<file path="src/rtl/des_key_pkg.sv">
// DES key-schedule tables (PC-1, PC-2, rotation schedule), shared types and helpers.
// Latency: none; constants and combinational functions only.
// Backpressure: not applicable.
package des_key_pkg;

  typedef logic [1:28] half_t;
  typedef logic [1:56] cd_t;
  typedef logic [1:48] subkey_t;

  typedef enum logic {ST_IDLE = 1'b0, ST_RUN = 1'b1} state_t;

  // Entry i names the key bit (1 = MSB) that becomes bit i of {C,D}.
  localparam int PC1 [1:56] = '{
    57, 49, 41, 33, 25, 17,  9,
     1, 58, 50, 42, 34, 26, 18,
    10,  2, 59, 51, 43, 35, 27,
    19, 11,  3, 60, 52, 44, 36,
    63, 55, 47, 39, 31, 23, 15,
     7, 62, 54, 46, 38, 30, 22,
    14,  6, 61, 53, 45, 37, 29,
    21, 13,  5, 28, 20, 12,  4
  };

  // Entry i names the {C,D} bit that becomes subkey bit i.
  localparam int PC2 [1:48] = '{
    14, 17, 11, 24,  1,  5,
     3, 28, 15,  6, 21, 10,
    23, 19, 12,  4, 26,  8,
    16,  7, 27, 20, 13,  2,
    41, 52, 31, 37, 47, 55,
    30, 40, 51, 45, 33, 48,
    44, 49, 39, 56, 34, 53,
    46, 42, 50, 36, 29, 32
  };

  // Left-rotate amount applied to reach round i from round i-1.
  localparam int SHIFT [1:16] = '{1, 1, 2, 2, 2, 2, 2, 2, 1, 2, 2, 2, 2, 2, 2, 1};

  // PC-1 drops the eight parity bits, so they never influence the schedule.
  function automatic cd_t pc1(input logic [1:64] k);
    cd_t cd;
    cd = '0;
    for (int i = 1; i <= 56; i++) begin
      cd[i] = k[PC1[i]];
    end
    return cd;
  endfunction

  // Rotate toward bit 1 (the MSB) by one or two places.
  function automatic half_t rotl(input half_t h, input logic two);
    return two ? {h[3:28], h[1:2]} : {h[2:28], h[1]};
  endfunction

  // Rotate toward bit 28 (the LSB) by one or two places.
  function automatic half_t rotr(input half_t h, input logic two);
    return two ? {h[27:28], h[1:26]} : {h[28], h[1:27]};
  endfunction

endpackage

</file>
<file path="src/rtl/des_pc2.sv">
// DES Permuted Choice 2: selects 48 of the 56 C/D bits to form a round subkey.
// Latency: purely combinational.
// Backpressure: not applicable.
module des_pc2
  import des_key_pkg::*;
(
  input  logic [1:56] i_cd,
  output logic [1:48] o_subkey
);

  // Fixed bit gather through the PC-2 table.
  always_comb begin
    o_subkey = '0;
    for (int i = 1; i <= 48; i++) begin
      o_subkey[i] = i_cd[PC2[i]];
    end
  end

endmodule

</file>
<file path="src/rtl/des_subkey_sequencer.sv">
// Sequential DES key schedule: emits K1..K16 (or K16..K1) one per valid/ready handshake.
// Latency: first subkey valid the cycle after start is accepted; one subkey per cycle when ready.
// Backpressure: subkey/round/last hold while ready is low; start ignored while busy.
module des_subkey_sequencer
  import des_key_pkg::*;
(
  input  logic        i_clk,
  input  logic        i_rst_n,
  input  logic        i_start,
  input  logic        i_decrypt,
  input  logic [1:64] i_key,
  output logic        o_busy,
  output logic        o_subkey_valid,
  input  logic        i_subkey_ready,
  output logic [1:48] o_subkey,
  output logic [4:0]  o_round,
  output logic        o_last
);

  state_t      r_state;
  state_t      w_state_nxt;
  half_t       r_c;
  half_t       r_d;
  logic [3:0]  r_count;
  logic        r_dec;

  logic        w_run;
  logic        w_load;
  logic        w_fire;
  logic        w_step;
  logic        w_final;
  cd_t         w_pc1;
  logic [4:0]  w_shift_idx;
  logic        w_two;

  assign w_run   = (r_state == ST_RUN);
  assign w_load  = (r_state == ST_IDLE) && i_start;
  assign w_fire  = w_run && i_subkey_ready;
  assign w_final = (r_count == 4'd15);
  assign w_step  = w_fire && !w_final;
  assign w_pc1   = pc1(i_key);

  // Encrypt moves to round count+2 using that round's shift; decrypt undoes the
  // shift of the round currently presented (16-count).
  assign w_shift_idx = r_dec ? (5'd16 - {1'b0, r_count}) : ({1'b0, r_count} + 5'd2);
  assign w_two       = (SHIFT[w_shift_idx] == 2);

  // State register.
  always_ff @(posedge i_clk or negedge i_rst_n) begin
    if (!i_rst_n) begin
      r_state <= ST_IDLE;
    end else begin
      r_state <= w_state_nxt;
    end
  end

  // Next-state logic: leave RUN only on the handshake of the 16th subkey.
  always_comb begin
    w_state_nxt = r_state;
    case (r_state)
      ST_IDLE: if (i_start) w_state_nxt = ST_RUN;
      ST_RUN:  if (w_fire && w_final) w_state_nxt = ST_IDLE;
      default: w_state_nxt = ST_IDLE;
    endcase
  end

  // Output decode; round is derived from count and the latched direction.
  always_comb begin
    o_busy         = w_run;
    o_subkey_valid = w_run;
    o_last         = w_run && w_final;
    o_round        = 5'd0;
    if (w_run) begin
      o_round = r_dec ? (5'd16 - {1'b0, r_count}) : ({1'b0, r_count} + 5'd1);
    end
  end

  // C/D halves, handshake counter and direction flag. Decrypt loads C0/D0 directly
  // because the full schedule rotates by 28, which makes them equal to C16/D16.
  always_ff @(posedge i_clk or negedge i_rst_n) begin
    if (!i_rst_n) begin
      r_c     <= '0;
      r_d     <= '0;
      r_count <= 4'd0;
      r_dec   <= 1'b0;
    end else if (w_load) begin
      r_dec   <= i_decrypt;
      r_count <= 4'd0;
      if (i_decrypt) begin
        r_c <= w_pc1[1:28];
        r_d <= w_pc1[29:56];
      end else begin
        r_c <= rotl(w_pc1[1:28], 1'b0);
        r_d <= rotl(w_pc1[29:56], 1'b0);
      end
    end else if (w_step) begin
      r_count <= r_count + 4'd1;
      if (r_dec) begin
        r_c <= rotr(r_c, w_two);
        r_d <= rotr(r_d, w_two);
      end else begin
        r_c <= rotl(r_c, w_two);
        r_d <= rotl(r_d, w_two);
      end
    end
  end

  des_pc2 u_pc2 (
    .i_cd     ({r_c, r_d}),
    .o_subkey (o_subkey)
  );

endmodule

</file>
<file path="config.mk">
export PLATFORM = asap7
export DESIGN_NAME = des_subkey_sequencer
export DESIGN_NICKNAME = d
export VERILOG_FILES = /design/src/rtl/des_key_pkg.sv /design/src/rtl/des_pc2.sv /design/src/rtl/des_subkey_sequencer.sv
export SDC_FILE = /design/constraint.sdc
export NUM_CORES = 1
export LEC_CHECK = 0
export BUFFER_PORTS_ARGS = -buffer_cell BUFx2_ASAP7_75t_R
export CAP_MARGIN = 20
export CORE_ASPECT_RATIO = 0.75
export CORE_MARGIN = 1.5
export CORE_UTILIZATION = 50
export CORNER = BC
export DETAILED_ROUTE_END_ITERATION = 16
export GPL_TIMING_DRIVEN = 0
export PLACE_DENSITY = 0.73
export SETUP_SLACK_MARGIN = 15.0
export SLEW_MARGIN = 0
export SYNTH_ARGS = -nofsm -noshare
export SYNTH_HDL_FRONTEND = slang
export SYNTH_SLANG_ARGS = --single-unit
export TNS_END_PERCENT = 20
</file>
<file path="constraint.sdc">
# times in ps, capacitances in fF
create_clock -name i_clk -period 240 [get_ports i_clk]
set_input_delay 12 -clock i_clk [delete_from_list [all_inputs] [get_ports i_clk]]
set_output_delay 12 -clock i_clk [all_outputs]
set_load 5 [all_outputs]
</file>
==> impl_metrics.csv, run 1 <==
group,metric,value,unit
run_status,outcome,"finished with violations",
run_status,violations,"hold timing",
cts,cts_tree,"built",
setup_path,crit_buf_inv,4,
pwr,p_leak,68.2,nW
detailed_routing,ant_nets,0,
global_routing,grt_overflow,0,
synthesis,synth-warning-count,1,
synthesis,synth_area,99.2,sq um
timing,fin_crit,235,ps
timing,rsz0062_at_grt,"yes",
final_layout,finalNetCount,1119,
final_layout,final_cell_mix,"244 x BUFx2, 80 x AO21x1, 72 x INVx1",
detailed_routing,routedWlPerCell,2.89,microns
timing,setup_viol,0,
timing,clock-skew-final,3.53,ps
timing,fmax,4250,MHz
cts,cts_max_path_buffers,2,
timing,worst_slew_margin_rel,0.0712,
timing,fin_tns_setup,0,ps
final_layout,drive_gt1_frac,0.557,
floorplanning,core_area,192,sq um
pwr,power_per_cell_area,49200,mW/mm^2
placement,pre_cts_ws,3.40,ps
cts,root_buffer,"BUFx4",
global_routing,grt_max_degree,63,
setup_path,path_max_fanout,10,
min_path,min_path_type,"in -> async",
final_layout,final_common_cell,"BUFx2",
timing,period_share,0.981,
cts,clkTransAtPathRegs,18,ps
floorplanning,chipHeight,15.2,microns
final_layout,diodes,0,
timing,worst_slew_pin_slew,297,ps
synthesis,async_flop_share,1.00,
setup_path,cp-start-kind,"flip-flop",
global_routing,track_usage,0.132,
cts,cts-buffers-inserted,9,
placement,gp_congestion,0.630,
setup_path,required,283,ps
floorplanning,row_count,44,
global_routing,grt_pass1_wl,4.81,mm
synthesis,synth-main-ff-cell,"DFFASRHQNx1",
synthesis,synth_area_leaders,"DFFASRHQNx1 24%, BUFx2 10%, AO21x1 7.1%",
timing,hold_viol,4,
setup_path,criticalPathCategory,"reg -> reg",
synthesis,yosys_register_bits,62,
floorplanning,die-area,293,sq um
synthesis,synthAdderAreaFrac,0.00132,
detailed_routing,drc,0,
setup_path,cp_common_cell,"BUFx3",
setup_path,crit_slowest_cell,"DFFASRHQNx1",
synthesis,synth-seq-area-share,0.237,
synthesis,synth_cell_types,32,
final_layout,area_delta_synth_final,19.3,%
placement,dp_hpwl,2.43,mm
timing,setup_slack,4.61,ps
setup_path,slowest_delay,44,ps
detailed_routing,drtPass1Iterations,4,
synthesis,synth_xor_area_frac,0.00809,
floorplanning,io_pins,125,
synthesis,avgSynthCellArea,0.118,sq um
timing,finalMaxSlewViolations,0,
detailed_routing,drt_iter0_markers,336,
floorplanning,start_util,0.515,
pwr,peakVddDrop,17.1,mV
synthesis,synth-simple-area-share,0.195,
floorplanning,die_w,19.3,microns
synthesis,synth_top_area_frac,0.237,
detailed_routing,totalWireLength,3.31,mm
global_routing,grt_pass1_vias,8539,
setup_path,worst_setup_path_end_kind,"flip-flop",
synthesis,synthCells,839,
cts,cts_htree_levels,3,
cts,clock_latency,49,ps
setup_path,path_cells,"BUFx6f, BUFx3, OR4x2, AND3x1, BUFx3, BUFx2, OA33x2",
detailed_routing,dr_total_vias,9734,
run,maxCapViolCount,0,
synthesis,synth_comb_area_leader,"compound AO/OA/AOI/OAI gates",
placement,io_buffers,115,
setup_path,cp.arrival,279,ps
synthesis,synth_top_cell_by_area,"DFFASRHQNx1",
setup_path,cp_top_family,"buffers and inverters",
timing,hold_ws,-3.75,ps
cts,cts_sinks,62,
detailed_routing,viasPerCell,8.52,
synthesis,synth_compound_area_frac,0.406,
## area by class of cell
cell class	count	area [sq um]
Buffer	153	12.7
Clock buffer	14	1.75
Clock inverter	2	0.146
Fill cell	1174	74.1
Inverter	73	3.21
Multi-Input combinational cell	550	60.8
Sequential cell	62	23.5
Tap cell	88	2.57
Tie cell	62	2.71
Timing Repair Buffer	139	10.9
## per-layer routing
metal  track usage  wire length, microns  vias up  part of all wire
M1               -                     -     3408                 -
M2           0.312                  1080     5092              0.33
M3           0.243                  1450     1098              0.44
M4          0.0570                   637      133              0.19
M5          0.0353                   126        3             0.038
M6               0                     7        0            0.0021
M7               0                     0        -                 0
## state kept, by name, indices dropped and copies added, names as in the netlist
| signal | count |
|---|---|
| r_c | 28 |
| r_d | 28 |
| r_count | 4 |
| o_busy | 1 |
| r_dec | 1 |
## path summary, 6_finish.rpt
| path | depth (start not counted) | to | start | slack [ps] |
|---|---|---|---|---|
| setup / recovery | 7 | r_c[21] | r_count[1] | 5 |
| hold / removal | 2 | r_d[18] | i_rst_n | -4 |
| setup reg to reg | 7 | r_c[21] | r_count[1] | 5 |
| hold reg to reg | 1 | r_d[24] | r_d[24] | 47 |
| max in group asynchronous | 2 | r_c[4] | i_rst_n | 160 |
| min in group i_clk | 4 | o_busy | i_start | 4 |
## through the flow
stage	util	std cells	cell area, sq um	hold slack, ps	total power [mW]
floorplan	-	900	102	-4.90	4.52
global placement	0.586	1103	113	31.9	5.20
detailed placement	0.586	1103	113	32.1	5.21
CTS	0.608	1135	117	2.81	5.70
global route	0.615	1143	118	1.67	5.97
finish	0.615	1143	118	-3.75	5.83
## cells by family (layout without fill, tap and decap cells)
logic type,count (synthesis),in the layout
flip-flops,62,62
AO/OA/AOI/OAI,328,328
buffers and inverters,226,381
adder cells (fa/ha/maj),1,1
XOR/XNOR,5,5
AND/OR/NAND/NOR,216,216
other,1,62
## cells in the mapped netlist, types with 2 or more instances
master       instances
OA33x2              31
AND3x1              22
INVx1               73
AO221x1             14
NOR2x1              22
BUFx2              139
OA211x2             52
NAND3x1              2
DFFASRHQNx1         62
AOI21x1              4
BUFx3                7
OA222x2             31
AND2x2              49
AOI22x1             25
OR2x2               17
OA21x2              50
AND4x1              14
AO21x1              80
NAND2x1             48
OR3x1               39
AOI211x1             2
OA22x2              39
XOR2x2               2
XNOR2x2              3
BUFx6f               5
## timing repair
action,4_1_cts,5_1_grt
cloned,0,2
endpoints found under the setup margin,62,63
hold buffers,3,2
endpoints found under the hold margin,2,9
resized for setup,27,14
pin swaps,5,6
setup buffers,13,4
## power by group
part / leakage (nW) / total [mW] / internal, mW / switching, mW
registers: 7.61 / 0.933 / 0.717 / 0.215
clock network: 1.51 / 0.335 / 0.182 / 0.152
logic: 59.1 / 4.56 / 2.30 / 2.26
total: 68.2 / 5.83 / 3.20 / 2.63
Note: power is estimated with default switching activity, not from simulation.
==> inputs of run 2 (changes only) <==
--- a/config.mk
+++ b/config.mk
@@ -15,3 +15,3 @@
 export GPL_TIMING_DRIVEN = 0
-export PLACE_DENSITY = 0.73
+export PLACE_DENSITY = 0.8
 export SETUP_SLACK_MARGIN = 15.0
--- a/constraint.sdc
+++ b/constraint.sdc
@@ -4,2 +4,2 @@
 set_output_delay 12 -clock i_clk [all_outputs]
-set_load 5 [all_outputs]
+set_load 0.5 [all_outputs]
==> run 2 against run 1 <==
  * The run now ends clean
  * Critical path depth is the same
  * Hold slack improved by 7.6 ps
  * Power down 6.2%
  * Register-to-register slack barely moved
  * Core utilization shrank 0.28 points
  * Clock skew about the same
  * Clock power is 13% lower
  * Count of clock-buffer cells in the layout shrank 2
  * Design area decreased by 0.46%
  * Global-route usage decreased by 0.34 points
  * Via count rose by 1.2%
  * Highest routed layer unchanged
==> impl_metrics.csv, run 2 (synthesized netlist as in run 1, its figures left out) <==
group,metric,value,unit
setup_path,rr_worst_depth,7,
detailed_routing,totalWireLength,3.24,mm
cts,cts_htree_levels,3,
pwr,combinationalPowerShare,0.775,
detailed_routing,dr_total_vias,9849,
final_layout,finalNetCount,1118,
run,maxCapViolCount,0,
placement,gp_congestion,0.638,
detailed_routing,drtPass1Iterations,4,
detailed_routing,viasPerCell,8.63,
floorplanning,die_w,19.3,microns
cts,cts_sinks,62,
final_layout,final_cell_mix,"241 x BUFx2, 78 x AO21x1, 72 x INVx1",
final_layout,drive_gt1_frac,0.558,
timing,clock-skew-final,3.54,ps
timing,fmax,4270,MHz
floorplanning,chipHeight,15.2,microns
timing,hold_ws,3.87,ps
setup_path,path_max_fanout,10,
detailed_routing,routedWlPerCell,2.84,microns
timing,rsz0062_at_grt,"yes",
pwr,p_switching,2.32,mW
setup_path,timing.rr.start,"r_count[2]",
setup_path,rrSetupSlack,6,ps
min_path,min_to,"o_busy",
detailed_routing,ant_nets,0,
detailed_routing,route.m3.wl,1.45,mm
min_path,min_path_cells,4,
cts,clkTransAtPathRegs,17,ps
min_path,hold_start,"i_start",
global_routing,grt_max_degree,63,
setup_path,required,274,ps
global_routing,grt_pass1_vias,8405,
global_routing,grt_overflow,0,
cts,clock_latency,49,ps
pwr,p_sw_frac,0.425,
placement,pre_cts_ws,2.71,ps
final_layout,postLayoutCoreUtil,0.612,
detailed_routing,wl_m2,961,microns
cts,cts_tree,"built",
final_layout,final_common_cell,"BUFx2",
final_layout,diodes,0,
pwr,clkPwrFrac,0.054,
cts,cts_max_path_buffers,2,
timing,fin_crit,234,ps
timing,worst_slew_margin_rel,0.287,
floorplanning,start_util,0.515,
final_layout,area_delta_synth_final,18.8,%
setup_path,cp.arrival,268,ps
min_path,min_path_type,"in -> reg",
floorplanning,die-area,293,sq um
detailed_routing,drc,0,
detailed_routing,wl_m4,663,microns
timing,setup_slack,5.94,ps
setup_path,worst_r2r_endpoint,"r_d[27]",
timing,period_share,0.975,
timing,finalMaxSlewViolations,0,
pwr,cellInternalPower,3.14,mW
setup_path,cp-start-kind,"flip-flop",
floorplanning,core_area,192,sq um
cts,root_buffer,"BUFx4",
global_routing,track_usage,0.129,
placement,dp_hpwl,2.37,mm
pwr,p_leak,67.8,nW
timing,setup_viol,0,
placement,io_buffers,115,
timing,worst_slew_pin_slew,228,ps
floorplanning,row_count,44,
run_status,outcome,"finished, final reports clean",
pwr,p_total,5.46,mW
global_routing,grt_pass1_wl,4.69,mm
floorplanning,io_pins,125,
setup_path,worst_setup_path_end_kind,"flip-flop",
detailed_routing,drt_iter0_markers,441,
timing,fin_tns_setup,0,ps
pwr,power_per_cell_area,46400,mW/mm^2
setup_path,criticalPathCategory,"reg -> reg",
cts,cts-buffers-inserted,9,
pwr,peakVddDrop,13.7,mV
timing,hold_viol,0,
final_layout,reg.largest.list,"r_c (28), r_d (28), r_count (4)",
pwr,p_seq_frac,0.171,
## run 2: cell types whose count changed in the layout (fill, tap and decap cells not counted), moves of 2 or more
cell / delta
AO21x1: -2
AND2x2: +2
BUFx2: -3
AO21x2: +2
AND2x4: -2
## run 2: worst max path at each step
stage / startpoint / endpoint / slack, ps
after floorplan: r_count[3] / r_count[2] / 27
after global placement: r_count[3] / r_d[12] / 3
after detailed placement: r_count[3] / r_d[23] / 3
after CTS: r_count[2] / o_round[2] / 8
after global routing: r_count[2] / r_d[27] / 3
final: r_count[2] / r_d[27] / 6
## run 2: worst max-delay path: stages (launching register included)
cell,delay (ps)
DFFASRHQNx1,58
AND4x2,41
BUFx6f,17
NOR2x2,15
BUFx2,31
AO21x1,20
OA22x2,19
AOI22x1,13
## run 2: final cells by class
type                            count  area, sq um
Tap cell                           88         2.57
Multi-Input combinational cell    550         60.8
Clock inverter                      3        0.233
Tie cell                           62         2.71
Sequential cell                    62         23.5
Buffer                            153         12.8
Clock buffer                       12         1.34
Timing Repair Buffer              138         10.7
Inverter                           73         3.21
Fill cell                        1106         74.7
## run 2: power groups by stage
stage | Clock [mW] | Sequential (mW) | Combinational (mW)
after floorplan | 0 | 0.904 | 3.29
after global placement | 0 | 0.939 | 3.92
after detailed placement | 0 | 0.942 | 3.94
after CTS | 0.294 | 0.927 | 4.05
after global routing | 0.306 | 0.945 | 4.35
final | 0.293 | 0.936 | 4.23
## run 2: repair_timing
item,4_1_cts,5_1_grt
pin swaps,3,4
resized for setup,20,22
gates cloned,0,1
hold endpoints to repair,2,0
setup endpoints to repair,62,62
hold buffers,3,0
setup buffers,11,8
## run 2: routing by layer
layer,GRT usage,share of wire,vias to the layer above
M2,0.288,0.30,5027
M4,0.0639,0.20,180
M5,0.0345,0.047,8
M7,0,0,-
M1,-,-,3405
M6,0,0.0022,0
M3,0.244,0.45,1229
## run 2: through the flow
stage	cell area (sq um)	cells
final	118	1141
after global routing	118	1141
after detailed placement	113	1103
after CTS	116	1132
after floorplan	102	900
after global placement	113	1103
==> inputs of run 3 (changes only) <==
- BUFFER_PORTS_ARGS: -buffer_cell BUFx2_ASAP7_75t_R -> default
- CELL_PAD_IN_SITES_DETAIL_PLACEMENT: default -> 0
- CELL_PAD_IN_SITES_GLOBAL_PLACEMENT: default -> 1
- DONT_BUFFER_PORTS: default -> 1
- PLACE_DENSITY: 0.8 -> 0.9
==> run 3 against run 2 <==
  * Sequential cell count unchanged
  * Routed wire length up 1.8%
  * Die area stayed put
  * Setup slack better by 5.1 ps
  * Critical path type unchanged
==> impl_metrics.csv, run 3 (synthesized netlist as in run 1, its figures left out) <==
group,metric,value,unit
min_path,min_path_type,"in -> reg",
final_layout,area_delta_synth_final,14.1,%
setup_path,slowest_delay,46,ps
detailed_routing,totalWireLength,3.30,mm
setup_path,worst_r2r_endpoint,"r_d[3]",
timing,rsz0062_at_grt,"yes",
global_routing,grt_pass1_wl,4.77,mm
floorplanning,die_w,19.3,microns
detailed_routing,wl_m4,649,microns
final_layout,reg.largest.list,"r_c (28), r_d (28), r_count (4)",
setup_path,criticalPathCategory,"reg -> reg",
global_routing,grt_overflow,0,
cts,clock_latency,49,ps
detailed_routing,drt_iter0_markers,361,
floorplanning,chipHeight,15.2,microns
detailed_routing,dr_total_vias,9555,
timing,fin_crit,229,ps
cts,cts_htree_levels,3,
detailed_routing,ant_nets,0,
final_layout,final_cell_mix,"204 x BUFx2, 80 x AO21x1, 72 x INVx1",
timing,setup_viol,0,
timing,fmax,4370,MHz
timing,clock-skew-final,3.28,ps
placement,dpl-instance-area,104,sq um
pwr,p_total,5.20,mW
setup_path,cp.arrival,272,ps
min_path,min_path_cells,3,
global_routing,grt_max_degree,63,
pwr,peakVddDrop,14.6,mV
setup_path,worst_setup_path_end_kind,"flip-flop",
setup_path,required,283,ps
detailed_routing,routedWlPerCell,3.03,microns
cts,root_buffer,"BUFx4",
placement,dp_hpwl,2.37,mm
min_path,hold_start,"i_key[20]",
setup_path,timing.rr.start,"r_count[3]",
min_path,min_to,"r_d[3]",
final_layout,drive_gt1_frac,0.532,
detailed_routing,drc,0,
setup_path,rrSetupSlack,11,ps
pwr,p_leak,64.1,nW
setup_path,crit_slowest_cell,"DFFASRHQNx1",
setup_path,startpoint,"r_count[3]",
pwr,power_per_cell_area,45900,mW/mm^2
run_status,outcome,"finished, final reports clean",
detailed_routing,viasPerCell,8.79,
cts,cts_sinks,62,
detailed_routing,route.m3.wl,1.44,mm
floorplanning,io_pins,125,
detailed_routing,wl_m2,1.01,mm
cts,cts-buffers-inserted,9,
global_routing,track_usage,0.133,
floorplanning,die-area,293,sq um
placement,gp_congestion,0.641,
cts,cts_tree,"built",
timing,hold_ws,1.81,ps
setup_path,cp_common_cell,"BUFx3",
timing,finalMaxSlewViolations,0,
cts,cts_max_path_buffers,2,
final_layout,diodes,0,
placement,io_buffers,0,
final_layout,stdcell_area,113,sq um
timing,worst_slew_pin_slew,286,ps
setup_path,cp-start-kind,"flip-flop",
timing,period_share,0.954,
detailed_routing,drtPass1Iterations,5,
final_layout,final_common_cell,"BUFx2",
setup_path,path_cells,"BUFx3, OR4x2, AND3x1, BUFx3, BUFx2, OA33x2",
global_routing,grt_pass1_vias,8346,
floorplanning,start_util,0.515,
cts,clkTransAtPathRegs,17,ps
timing,hold_viol,0,
final_layout,finalNetCount,1063,
setup_path,rr_worst_depth,6,
run,maxCapViolCount,0,
timing,worst_slew_margin_rel,0.106,
floorplanning,core_area,192,sq um
floorplanning,row_count,44,
timing,fin_tns_setup,0,ps
setup_path,path_max_fanout,10,
## run 3: changes by cell type in the layout (fill, tap and decap cells not counted)
cell	before	now
BUFx2	241	204
BUFx3	29	21
BUFx6f	15	7
AO21x1	78	80
AO21x2	2	0
BUFx12	0	2
BUFx4f	3	2
BUFx8	2	1
INVx4	1	0
NAND3x1	1	2
NAND3x2	1	0
## run 3: worst max-delay path by stage
| stage | to | slack [ps] | depth (start not counted) |
|---|---|---|---|
| after floorplan | r_count[2] | 27 | 7 |
| after global placement | r_d[25] | 3 | 6 |
| after detailed placement | r_d[23] | 2 | 6 |
| after CTS | r_c[10] | 8 | 7 |
| after global routing | r_d[25] | 10 | 6 |
| final | r_d[3] | 11 | 6 |
## run 3: repair_timing
action                                  CTS  global route
pin swaps                                 2             2
hold endpoints to repair                109            13
endpoints found under the setup margin   62            60
hold buffers                             63            10
gates resized for setup                  10            12
setup buffers                             5             5
## run 3: per-stage QoR
| step | util | instances | setup slack (ps) |
|---|---|---|---|
| after floorplan | - | 900 | 27.3 |
| after detailed placement | 0.543 | 988 | 2.32 |
| final | 0.588 | 1087 | 11.0 |
| after CTS | 0.579 | 1072 | 8.32 |
| after global routing | 0.588 | 1087 | 9.93 |
| after global placement | 0.543 | 988 | 2.83 |
## run 3: power by group
group	switching (mW)	total (mW)	internal, mW
sequential	0.216	0.933	0.717
combinational	1.88	3.93	2.05
clock	0.154	0.333	0.178
total	2.25	5.20	2.95
## run 3: area by class of cell
class                      instances  area, sq um
buffer                           153         12.5
sequential                        62         23.5
fill                            1100         79.3
tap                               88         2.57
clock inverter                     2        0.146
timing repair buffer              83         6.25
multi-input combinational        550         60.6
clock buffer                      14         1.71
tie                               62         2.71
inverter                          73         3.21
## run 3: worst max-delay path, delay by kind of cell (launching register included)
| family | cells | cell delay (ps) |
|---|---|---|
| AO/OA/AOI/OAI | 1 | 33 |
| buffers and inverters | 3 | 75 |
| flip-flops | 1 | 46 |
| AND/OR/NAND/NOR | 2 | 64 |
## run 3: routing by layer
metal	up-vias	share of wire	GRT usage
M1	3297	-	-
M2	4896	0.31	0.299
M3	1169	0.44	0.243
M4	184	0.20	0.0589
M5	9	0.058	0.0487
M6	0	0.0036	0.00261
M7	-	0	0
